[src/rtl/lm_msg_arbiter.sv]
// Round-robin collector of LED messages into a circular FIFO, released to the decoder one at a time with a minimum hold.
// Optional build macro LM_DROP_OLDEST_EN: a push into a full FIFO overwrites the oldest entry and sets drop_flag.
module lm_msg_arbiter #(
   parameter int WIDTH       = 8,
   parameter int NUM_SRC     = 3,
   parameter int DEPTH       = 8,
   parameter int HOLD_CYCLES = 12000000
) (
   input  logic                       clk,
   input  logic                       rst,
   input  logic [NUM_SRC-1:0]         src_valid,
   input  logic [NUM_SRC*WIDTH-1:0]   src_data,
   output logic [NUM_SRC-1:0]         src_ready,
   output logic [WIDTH-1:0]           rd_data,
   output logic                       fifo_empty,
   output logic [$clog2(DEPTH):0]     level,
   output logic                       drop_flag
);

   localparam int PTR_W = $clog2(DEPTH);
   localparam int LVL_W = PTR_W + 1;
   localparam int CNT_W = $clog2(HOLD_CYCLES);
   localparam int SRC_W = (NUM_SRC > 1) ? $clog2(NUM_SRC) : 1;
   localparam logic [CNT_W-1:0] HOLD_LOAD = CNT_W'(HOLD_CYCLES - 2);
   localparam logic [LVL_W-1:0] LVL_FULL  = LVL_W'(DEPTH);

   typedef enum logic [1:0] {IDLE, SHOW, HOLD} state_t;

   state_t             state_q, state_d;
   logic [CNT_W-1:0]   cnt_q, cnt_d;
   logic [SRC_W-1:0]   rr_q, rr_d;
   logic [PTR_W-1:0]   wr_ptr_q, wr_ptr_d;
   logic [PTR_W-1:0]   rd_ptr_q, rd_ptr_d;
   logic [LVL_W-1:0]   level_q, level_d;
   logic [WIDTH-1:0]   rd_data_q, rd_data_d;
   logic               fifo_empty_q, fifo_empty_d;
   logic [WIDTH-1:0]   mem_q [DEPTH];

   logic               gnt_found;
   logic [SRC_W-1:0]   gnt_idx;
   logic [WIDTH-1:0]   push_data;
   logic               full;
   logic               can_push;
   logic               push;
   logic               pop;
   logic               overwrite;
   logic [PTR_W-1:0]   rd_next;

   assign full = (level_q == LVL_FULL);

`ifdef LM_DROP_OLDEST_EN
   logic drop_flag_q, drop_flag_d;

   assign can_push  = 1'b1;
   assign overwrite = push & full;
   assign drop_flag = drop_flag_q;

   always_comb begin
      drop_flag_d = drop_flag_q | overwrite;
   end

   always_ff @(posedge clk) begin
      if (rst) drop_flag_q <= 1'b0;
      else     drop_flag_q <= drop_flag_d;
   end
`else
   assign can_push  = ~full;
   assign overwrite = 1'b0;
   assign drop_flag = 1'b0;
`endif

   // Search from the round-robin pointer upward, then wrap to the low indices.
   always_comb begin
      gnt_found = 1'b0;
      gnt_idx   = rr_q;
      for (int j = 0; j < NUM_SRC; j++) begin
         if (!gnt_found && src_valid[j] && (SRC_W'(j) >= rr_q)) begin
            gnt_found = 1'b1;
            gnt_idx   = SRC_W'(j);
         end
      end
      for (int j = 0; j < NUM_SRC; j++) begin
         if (!gnt_found && src_valid[j] && (SRC_W'(j) < rr_q)) begin
            gnt_found = 1'b1;
            gnt_idx   = SRC_W'(j);
         end
      end
   end

   assign push = gnt_found & can_push & ~rst;

   always_comb begin
      push_data = '0;
      src_ready = '0;
      for (int j = 0; j < NUM_SRC; j++) begin
         src_ready[j] = push && (gnt_idx == SRC_W'(j));
         if (gnt_idx == SRC_W'(j)) push_data = src_data[j*WIDTH +: WIDTH];
      end
   end

   always_comb begin
      rr_d = rr_q;
      if (push) rr_d = (gnt_idx == SRC_W'(NUM_SRC - 1)) ? '0 : gnt_idx + SRC_W'(1);
   end

   assign pop     = (state_q == IDLE) && (level_q != '0);
   assign rd_next = rd_ptr_q + PTR_W'(1);

   // An overwrite retires the oldest entry, so a same-cycle pop takes the one behind it.
   always_comb begin
      wr_ptr_d = wr_ptr_q;
      if (push) wr_ptr_d = wr_ptr_q + PTR_W'(1);
      rd_ptr_d = rd_ptr_q + PTR_W'(pop) + PTR_W'(overwrite);
      if (overwrite) level_d = pop ? LVL_FULL - LVL_W'(1) : LVL_FULL;
      else           level_d = level_q + LVL_W'(push) - LVL_W'(pop);
   end

   always_comb begin
      state_d      = state_q;
      cnt_d        = cnt_q;
      rd_data_d    = rd_data_q;
      fifo_empty_d = 1'b1;
      case (state_q)
         IDLE: begin
            if (pop) begin
               rd_data_d    = overwrite ? mem_q[rd_next] : mem_q[rd_ptr_q];
               fifo_empty_d = 1'b0;
               cnt_d        = HOLD_LOAD;
               state_d      = SHOW;
            end
         end
         SHOW: state_d = HOLD;
         HOLD: begin
            if (cnt_q <= CNT_W'(1)) begin
               cnt_d   = '0;
               state_d = IDLE;
            end else begin
               cnt_d = cnt_q - CNT_W'(1);
            end
         end
         default: state_d = IDLE;
      endcase
   end

   always_ff @(posedge clk) begin
      if (rst) begin
         state_q      <= IDLE;
         cnt_q        <= '0;
         rr_q         <= '0;
         wr_ptr_q     <= '0;
         rd_ptr_q     <= '0;
         level_q      <= '0;
         rd_data_q    <= '0;
         fifo_empty_q <= 1'b1;
      end else begin
         state_q      <= state_d;
         cnt_q        <= cnt_d;
         rr_q         <= rr_d;
         wr_ptr_q     <= wr_ptr_d;
         rd_ptr_q     <= rd_ptr_d;
         level_q      <= level_d;
         rd_data_q    <= rd_data_d;
         fifo_empty_q <= fifo_empty_d;
      end
   end

   always_ff @(posedge clk) begin
      if (push) mem_q[wr_ptr_q] <= push_data;
   end

   assign rd_data    = rd_data_q;
   assign fifo_empty = fifo_empty_q;
   assign level      = level_q;

endmodule

[config.mk]
export PLATFORM = ihp-sg13g2
export DESIGN_NAME = lm_msg_arbiter
export DESIGN_NICKNAME = d
export VERILOG_FILES = /design/src/rtl/lm_msg_arbiter.sv
export SDC_FILE = /design/constraint.sdc
export NUM_CORES = 1
export LEC_CHECK = 0
export ABC_AREA = 1
export BUFFER_PORTS_ARGS = -buffer_cell sg13g2_buf_4
export CAP_MARGIN = 25
export CORE_AREA = 20 20 166 169
export CTS_CLUSTER_DIAMETER = 50
export DETAILED_ROUTE_END_ITERATION = 6
export DIE_AREA = 0 0 186 189
export MAX_ROUTING_LAYER = Metal4
export PLACE_DENSITY = 0.75
export SLEW_MARGIN = 30
export SYNTH_ARGS = -nofsm -noshare
export SYNTH_HDL_FRONTEND = slang
export SYNTH_SLANG_ARGS = --single-unit
[constraint.sdc]
create_clock -name clk -period 1.6 [get_ports clk]
set_input_delay 0.16 -clock clk [delete_from_list [all_inputs] [get_ports clk]]
set_output_delay 0.16 -clock clk [all_outputs]
set_load 0.02 [all_outputs]
# Yosys cells after proc, flatten, opt, wreduce, memory -nomap -nowiden
# Memory sizes are Yosys's and may differ from the RTL's. A register that Yosys moved wholly into a read port is not among the register bits.
# Index checks and enable logic that the tools add are counted.
# word_totals
register_bits	39
mem_bits_rw	64
inputBits	29
out_inout_bits	17
word_cells	86
n_memories	1
# mem_list
memory	depth	width	read_ports	rd_clocked_by_memory_dff	write_ports	line	source
mem_q	8	8	1	1	1	37	logic [WIDTH-1:0] mem_q [DEPTH];
# op_classes
addsub	6
order_cmp	7
n_eq_ne	7
mux	25
bitwise	5
n_reduce_logical	28
# ops
cell	n
24-bit 2-to-1 mux	2
24-bit case mux with 2 select lines	1
24-bit by 1-bit <= comparator with 1-bit output, second input constant	1
8-bit 2-to-1 mux	3
24-bit by 1-bit subtractor with 24-bit output, second input constant	1
2-bit 2-to-1 mux	9
1-bit logical AND	15
1-bit 2-to-1 mux	9
2-bit case mux with 3 select lines	1
2-bit AND reduction	3
1-bit logical NOT	5
4-bit by 1-bit adder with 4-bit output	1
2-bit by 1-bit equality test with 1-bit output, second input constant	2
2-bit equality test, second input constant	2
4-bit equality test, second input constant	1
1-bit by 2-bit >= comparator with 1-bit output, first input constant	2
2-bit logical NOT	2
1-bit by 2-bit less-than comparator with 1-bit output, first input constant	2
2-bit inequality test, second input constant	2
4-bit nonzero test	1
4-bit by 1-bit subtractor with 4-bit output	1
3-bit by 1-bit adder with 3-bit output	1
3-bit by 1-bit adder with 3-bit output, second input constant	1
1-bit inverter	3
6 further kinds	7

# Depth between registers and ports, before layout
# Gate-level depths: netlist of the first run.
# depth
depth_word	27
depth_mapped	13
ltp_nobuf	11

# Least setup slack after synthesis of the first run
# No wires, ideal clock.
# synth_timing
path_type	register to register
startpoint	register level_q[1], in the netlist level[1]
endpoint	memory mem_q[7][0]
setup_ns	0.122
t_arrival_ns	1.156
required_time_ns	1.478
slack_ns	0.322
path_stages_with_launch	12
path_buffers	2
synth_period_minus_slack_ns	1.278
path_cell_list	dfrbpq_1 > nor2_2 > nand2_1 > nand3_1 > buf_2 > nor2_1 > inv_2 > nor2_1 > inv_1 > nor2_1 > buf_2 > mux2_1
# synth_via
elab_chain_len	6
# synth_rtl
item	line	source
start, declared	34	logic [LVL_W-1:0] level_q, level_d;
start signal, assigned	161	level_q <= level_d;
4-bit equality test	49	assign full = (level_q == LVL_FULL);
1-bit inverter	67	assign can_push = ~full;
1-bit AND (2 in a row)	90	assign push = gnt_found & can_push & ~rst;
1-bit 2-to-1 mux	168	if (push) mem_q[wr_ptr_q] <= push_data;
1-bit 2-to-1 mux (implied by the code)	168	
end, declared	37	
# No other way between the ends.

# Worst setup path after layout of the first run
# layout_timing
startpoint	register level_q[1], in the netlist level[1]
endpoint	memory mem_q[7][2]
# The elaborated chain is that of the path after synthesis.

==> qor.txt, run 1 <==
VDD IR max: 0.005974 V
CTS tree: built
pwr dens: 800.3 mW/mm^2
IO Pins: 46
hold_sp: rst
FMAX: 0.6841 GHz
Critical Path AT: 1.63 ns
Flop pwr share: 51.0%
grt ovf: 0
total track usage: 10.13%
DP Cell Count: 838
max-fanout violation count: 1
non-filler instance count after layout: 864
critical path type: flop to flop
clock transition at the registers of the reported paths: 0.03 ns
initial DRC count: 316
DP HPWL: 14.60 mm
most common cell after layout, fill and taps aside: nand2_1
Most common cell on crit path: nor2_1
Core Rows: 38
Tapcells: 0
final core utilization: 61.30%
simple-gate share of the synthesized area: 19.38%
failing checks: fanout limit
first-pass GRT wire length: 30.25 mm
port bufs: 44
Pint: 0.007527 W
endpoints failing setup: 0
final WL: 18.83 mm
cts hold-fix bufs: 0
final setup skew: 0.002998 ns
WP data required: 1.77 ns
FF+latch count, synth: 111
Routed Antenna Nets: 0
height of the die: 189 um
Max Root-Sink Buffers: 2
Clk pwr share: 21.8%
pin count of the biggest net entering global routing: 17
root buf cell: buf_8
DRC errors left: 0
initial antenna violation count: 0
Final #Nets: 894
Post-Syn Instances: 677
status: finished, violations left
Setup TNS Final: 0 ns
Critical Path Fanout Max: 8
max-slew violation count: 0
CP startpoint kind: flop
P&R area growth vs syn: 22.43%
Final min period: 1.462 ns
Leakage: 581.0 nW
total core area: 0.02089 mm^2
Unique masters post-synth: 31
Skew-Pair Late Insertion Delay: 0.29 ns
compound-cell area share of the yosys netlist: 14.28%
sequential-to-total area share from yosys stat: 51.99%
max_cap viols: 0
Post-Syn Area per Cell: 15.45 um^2
commonest non-fill, non-tap cells in the layout: nand2_1, dfrbpq_1, tiehi, o21ai_1, a21oi_1
# H-tree levels: 4
diode count: 0
synthesized area: 0.01046 mm^2
die area: 0.03515 mm^2
Worst slew margin: 87.03%
CP Cell Sequence: nor2_2, nand2_1, nand3_1, nor2_1, inv_2, nor2_1, inv_1, nor2_1, buf_2, mux2_1
placed standard-cell area: 0.01194 mm^2
Die Span X: 186 um
Final Cycle Share: 91.36%
WL/cell: 21.80 um
Hold Slack: 0.03128 ns
XOR/XNOR Fraction of Synth Area: 1.249%
Initial Util: 50.07%
final instance area: 0.01281 mm^2
total CTS buffers: 17
RePlAce Congestion: 0.7070
mux cell area share after synthesis: 5.898%
switch share: 26.56%
fill count: 1084
final hold viol count: 0
Worst Hold Class: input pin to flop
DR pass1 iterations: 4
worst slew pin tran: 0.3251 ns
DR vias/cell: 5.588
CP peak stage delay: 0.24 ns
Worst setup EP type: flop
unrepaired setup endpoints after global routing: no
largest family of logic cells by synthesized area: simple AND/OR/NAND/NOR gates
switching power: 0.002722 W
share of cells above drive strength 1: 11.11%
crit path max-delay cell type: dfrbpq_1
Vias: 4828
CTS Sinks: 111
Comb power frac: 27.1%
worst r2r src: level[1]$_SDFF_PP0_
vias in the first global route: 4872
CP Launch Point: level[1]$_SDFF_PP0_
Yosys Warn Count: 1
state kept, by name (all words and copies together), names as in the netlist:
| signal | flops |
|---|---|
| rd_ptr_q | 3 |
| wr_ptr_q | 3 |
| fifo_empty | 1 |
| cnt_q | 24 |
| rd_data | 8 |
| mem_q | 64 |
| rr_q | 2 |
| level | 4 |
| state_q | 2 |
layout make-up:
| class | instances | area, um^2 | area share, % |
|---|---|---|---|
| timing repair buffer | 97 | 1100 | 8.586 |
| multi-input combinational | 449 | 4271 | 33.35 |
| tie | 112 | 812.9 | 6.347 |
| inverter | 77 | 430.0 | 3.358 |
| sequential | 111 | 5438 | 42.46 |
| clock buffer | 17 | 749.3 | 5.852 |
| clock inverter | 1 | 5.443 | 0.04251 |
worst max-delay path: cells and delay by family, from the launching register on:
| family | cells | cell delay, ns |
|---|---|---|
| buf+inv | 3 | 0.31 |
| simple gates | 6 | 0.58 |
| mux | 1 | 0.20 |
| flops | 1 | 0.24 |
kinds of logic (layout without fill, tap and decap cells):
kind of cell | Yosys count | count (layout)
simple gates | 242 | 242
compound gates | 164 | 164
buf+inv | 115 | 192
flops | 111 | 111
mux | 34 | 34
xor+xnor | 9 | 9
other cells | 2 | 112
routing by layer:
layer,share of wire [%],global-route usage [%],routed length [um],vias up
Metal5,0,-,0,-
Metal4,3.7,0,701,0
Metal3,43,11.49,8012,119
Metal2,54,18.55,10120,2124
Metal1,-,-,-,2585
cell usage after synthesis, drive strengths merged:
master       number  area, um^2
o21ai            87       789.3
nand3b            2       25.40
nand2           117       856.4
dlygate4sd2       1       14.52
a21oi            77       704.0
nor3             12       152.4
tiehi             1       7.258
tielo             1       7.258
and2              1       9.072
xnor2             7       101.6
nand2b           13       117.9
nor2             31       250.4
nand3            56       508.0
dfrbpq          111        5438
nor4              1       10.89
nor2b             5       48.99
mux2             34       616.9
or3               1       12.70
nand4             2       21.77
and3              1       12.70
buf              37       295.7
xor2              2       29.03
inv              77       430.0
power by group through the flow:
stage	logic (W)	registers [W]	clock network, W
5_1_grt	0.00312	0.00529	0.00237
4_1_cts	0.00274	0.00523	0.00228
6_report	0.00278	0.00523	0.00224
2_1_floorplan	0.00192	0.00522	0
3_3_place_gp	0.00263	0.00524	0
3_5_place_dp	0.00272	0.00527	0
stage by stage:
| stage | setup slack, ns | total power (W) |
|---|---|---|
| floorplan | 0.3220 | 0.007134 |
| global placement | 0.1720 | 0.007870 |
| detailed placement | 0.1016 | 0.007984 |
| CTS | 0.08583 | 0.01026 |
| global route | 0.002158 | 0.01077 |
| finish | 0.1382 | 0.01025 |
worst paths after layout:
path	endpoint	slack [ns]	cells after the start
worst max-delay path	mem_q[7][2]$_DFFE_PP_	0.14	10
worst min-delay path	rr_q[1]$_SDFFE_PP0P_	0.03	2
worst max register to register	mem_q[7][2]$_DFFE_PP_	0.14	10
worst min register to register	mem_q[4][3]$_DFFE_PP_	0.30	2
repair_timing:
action,CTS,global route
gates resized for setup,0,1
setup endpoints to repair,0,32
setup buffers,0,8
(Power assumes the default switching activity.)
==> run 2: changes to the inputs <==
--- a/config.mk
+++ b/config.mk
@@ -5,15 +5,14 @@
 export SDC_FILE = /design/constraint.sdc
 export NUM_CORES = 1
 export LEC_CHECK = 0
-export ABC_AREA = 1
 export BUFFER_PORTS_ARGS = -buffer_cell sg13g2_buf_4
 export CAP_MARGIN = 25
-export CORE_AREA = 20 20 166 169
+export CORE_AREA = 20 20 172 175
 export CTS_CLUSTER_DIAMETER = 50
 export DETAILED_ROUTE_END_ITERATION = 6
-export DIE_AREA = 0 0 186 189
+export DIE_AREA = 0 0 192 195
 export MAX_ROUTING_LAYER = Metal4
-export PLACE_DENSITY = 0.75
+export PLACE_DENSITY = 0.74
 export SLEW_MARGIN = 30
 export SYNTH_ARGS = -nofsm -noshare
 export SYNTH_HDL_FRONTEND = slang
==> run 2 against run 1 <==
Effect of this change: largest cell class unchanged; clock power increased by 2%; count of clock-buffer cells in the layout stayed put; critical path type unchanged; the run still ends with fanout limit unresolved; die area up 6.5%; combinational power rose by 11%.
==> qor.txt, run 2 <==
status: finished, violations left
failing checks: fanout limit
max_cap viols: 0 (unchanged)
root buf cell: buf_8
initial antenna violation count: 0 (unchanged)
count leader, synth: dfrbpq_1
Post-Syn Instances: 697 (+3.0%)
grt ovf: 0 (unchanged)
Post-Syn Area per Cell: 16.32 um^2 (+5.6%)
die area: 0.03744 mm^2 (+6.5%)
FF+latch count, synth: 111 (unchanged)
VDD IR max: 0.01464 V (+150%)
Post-synth top cells: dfrbpq_1, inv_1, nor3_1, a22oi_1, a21oi_1
Worst setup EP type: flop
Critical Path AT: 1.65 ns (+0.02 ns)
Core Rows: 40 (+5.3%)
diode count: 0 (unchanged)
non-filler instance count after layout: 881 (+2.0%)
endpoints failing setup: 0 (unchanged)
WP data required: 1.77 ns (about the same)
CTS tree: built
CP peak stage delay: 0.26 ns (+0.02 ns)
final setup skew: 0.004518 ns (+0.001520 ns)
Die Span X: 192 um (+3.2%)
commonest non-fill, non-tap cells in the layout: dfrbpq_1, tiehi, inv_1, nor3_1, buf_1
cts hold-fix bufs: 0 (unchanged)
crit path max-delay cell type: dfrbpq_1
critical path type: flop to flop
port bufs: 44 (unchanged)
total core area: 0.02293 mm^2 (+9.8%)
Unique masters post-synth: 37 (+19%)
share of cells above drive strength 1: 9.421% (-1.7 points)
pin count of the biggest net entering global routing: 17 (unchanged)
CP startpoint kind: flop
synthesized area: 0.01137 mm^2 (+8.7%)
DP Cell Count: 863 (+3.0%)
Max Root-Sink Buffers: 2 (unchanged)
pwr dens: 780.0 mW/mm^2 (-2.5%)
DRC errors left: 0 (unchanged)
initial DRC count: 367 (+16%)
Synth Flop Type: dfrbpq_1
max-slew violation count: 0 (unchanged)
post-synth top area cell: dfrbpq_1
Tapcells: 0 (unchanged)
DR pass1 iterations: 5 (+1)
Leakage: 671.2 nW (+16%)
WL/cell: 24.76 um (+14%)
worst slew pin tran: 0.3906 ns (+0.06542 ns)
Skew-Pair Late Insertion Delay: 0.30 ns (about the same)
fill count: 1215 (+12%)
total CTS buffers: 17 (unchanged)
P&R area growth vs syn: 18.28%
top cells by area, synth: dfrbpq_1, a22oi_1, nor3_1, mux4_1, a21oi_1
max-fanout violation count: 1 (unchanged)
sequential-to-total area share from yosys stat: 47.82% (-4.2 points)
vias in the first global route: 5520 (+13%)
Final #Nets: 911 (+1.9%)
Final Cycle Share: 92.45% (+1.1 points)
CTS Sinks: 111 (unchanged)
DR vias/cell: 6.180 (+11%)
RePlAce Congestion: 0.6136 (-13%)
final hold viol count: 0 (unchanged)
Routed Antenna Nets: 0 (unchanged)
Vias: 5445 (+13%)
first-pass GRT wire length: 35.29 mm (+17%)
unrepaired setup endpoints after global routing: no
FMAX: 0.6761 GHz (-1.2%)
clock transition at the registers of the reported paths: 0.03 ns (about the same)
DP HPWL: 17.07 mm (+17%)
height of the die: 195 um (+3.2%)
max FFs per register: 64 (unchanged)
IO Pins: 46 (unchanged)
Worst Hold Class: input pin to flop
post-synth top area share: 47.82% (-4.2 points)
Final min period: 1.479 ns (+0.01730 ns)
total track usage: 11.05% (+0.92 points)
Yosys Warn Count: 1 (unchanged)
Critical Path Fanout Max: 8 (unchanged)
final WL: 21.81 mm (+16%)
most flop-heavy register: mem_q
# H-tree levels: 4 (unchanged)
Worst slew margin: 84.42% (-2.6 points)
CP Cell Sequence: nor3_1, a221oi_1, buf_1, nand3_1, buf_1, nor3_1, a22oi_1
Setup TNS Final: 0 ns (unchanged)
Initial Util: 49.60% (-0.47 points)
run 2: cell count changes after synthesis, moves of 19 or more:
| cell | delta |
|---|---|
| a22oi_1 | +71 |
| inv_1 | +25 |
| mux2_1 | -25 |
| nand2_1 | -97 |
| nand3_1 | -44 |
| nor2_1 | +19 |
| nor3_1 | +75 |
| o21ai_1 | -55 |
run 2: where the power goes:
group	total, W	switching [W]	internal [W]
Sequential	0.00513	0.000425	0.00471
Clock	0.00228	0.000775	0.00150
Combinational	0.00308	0.00174	0.00134
Total	0.0105	0.00294	0.00755
run 2: final timing paths:
path                    startpoint               endpoint  slack [ns]  depth (start not counted)
max            level[2]$_SDFF_PP0_  mem_q[5][5]$_DFFE_PP_        0.12                          7
min                            rst   rr_q[0]$_SDFFE_PP0P_        0.18                          3
max reg2reg    level[2]$_SDFF_PP0_  mem_q[5][5]$_DFFE_PP_        0.12                          7
min reg2reg  mem_q[2][3]$_DFFE_PP_  mem_q[2][3]$_DFFE_PP_        0.30                          2
run 2: cell type report:
class,count,area (um^2),area share (%)
tie,112,812.9,6.042
multi-input combinational,423,4699,34.93
inverter,96,522.5,3.884
clock buffer,17,749.3,5.570
clock inverter,1,5.443,0.04046
timing repair buffer,121,1227,9.117
sequential,111,5438,40.42
run 2: per-stage QoR:
stage / setup slack (ns) / util [%] / instance area (um^2) / total power, W / hold WS, ns
finish: 0.1209 / 58.66 / 13450 / 0.01049 / 0.1783
global route: 0.00002387 / 58.66 / 13450 / 0.01104 / 0.1856
CTS: 0.03162 / 58.64 / 13450 / 0.01054 / 0.1706
detailed placement: 0.1318 / 55.34 / 12690 / 0.008232 / 0.2909
global placement: 0.1619 / 55.34 / 12690 / 0.008095 / 0.2863
floorplan: 0.3263 / - / 12170 / 0.007357 / 0.2757
run 2: cell families after synthesis:
family / Yosys count / synth area share, %
and+or+nand+nor: 214 / 17.79
AOI/OAI and AO/OA: 177 / 15.77
buffers and inverters: 161 / 10.80
DFF: 111 / 47.82
muxes: 25 / 6.797
xor gates and xnor gates: 7 / 0.8935
other: 2 / 0.1276
run 2: repair_timing:
action	in CTS	in global routing
setup buffers	0	0
setup endpoints to repair	1	3
resized for setup	1	1
gates cloned	0	0
pin swaps	0	1
run 2: routing by layer:
layer | vias up | routed length, um | part of all wire [%] | GRT usage, %
Metal3 | 172 | 9524 | 44 | 12.41
Metal2 | 2465 | 11440 | 52 | 20.11
Metal5 | - | 0 | 0 | -
Metal4 | 0 | 847 | 3.9 | 0.2816
Metal1 | 2808 | - | - | -
run 2: worst max-delay path: cells and delay by family (launching register included):
| kind | cells | cell delay (ns) |
|---|---|---|
| AOI/OAI and AO/OA | 2 | 0.27 |
| buffers and inverters | 2 | 0.37 |
| DFF | 1 | 0.26 |
| and+or+nand+nor | 3 | 0.44 |
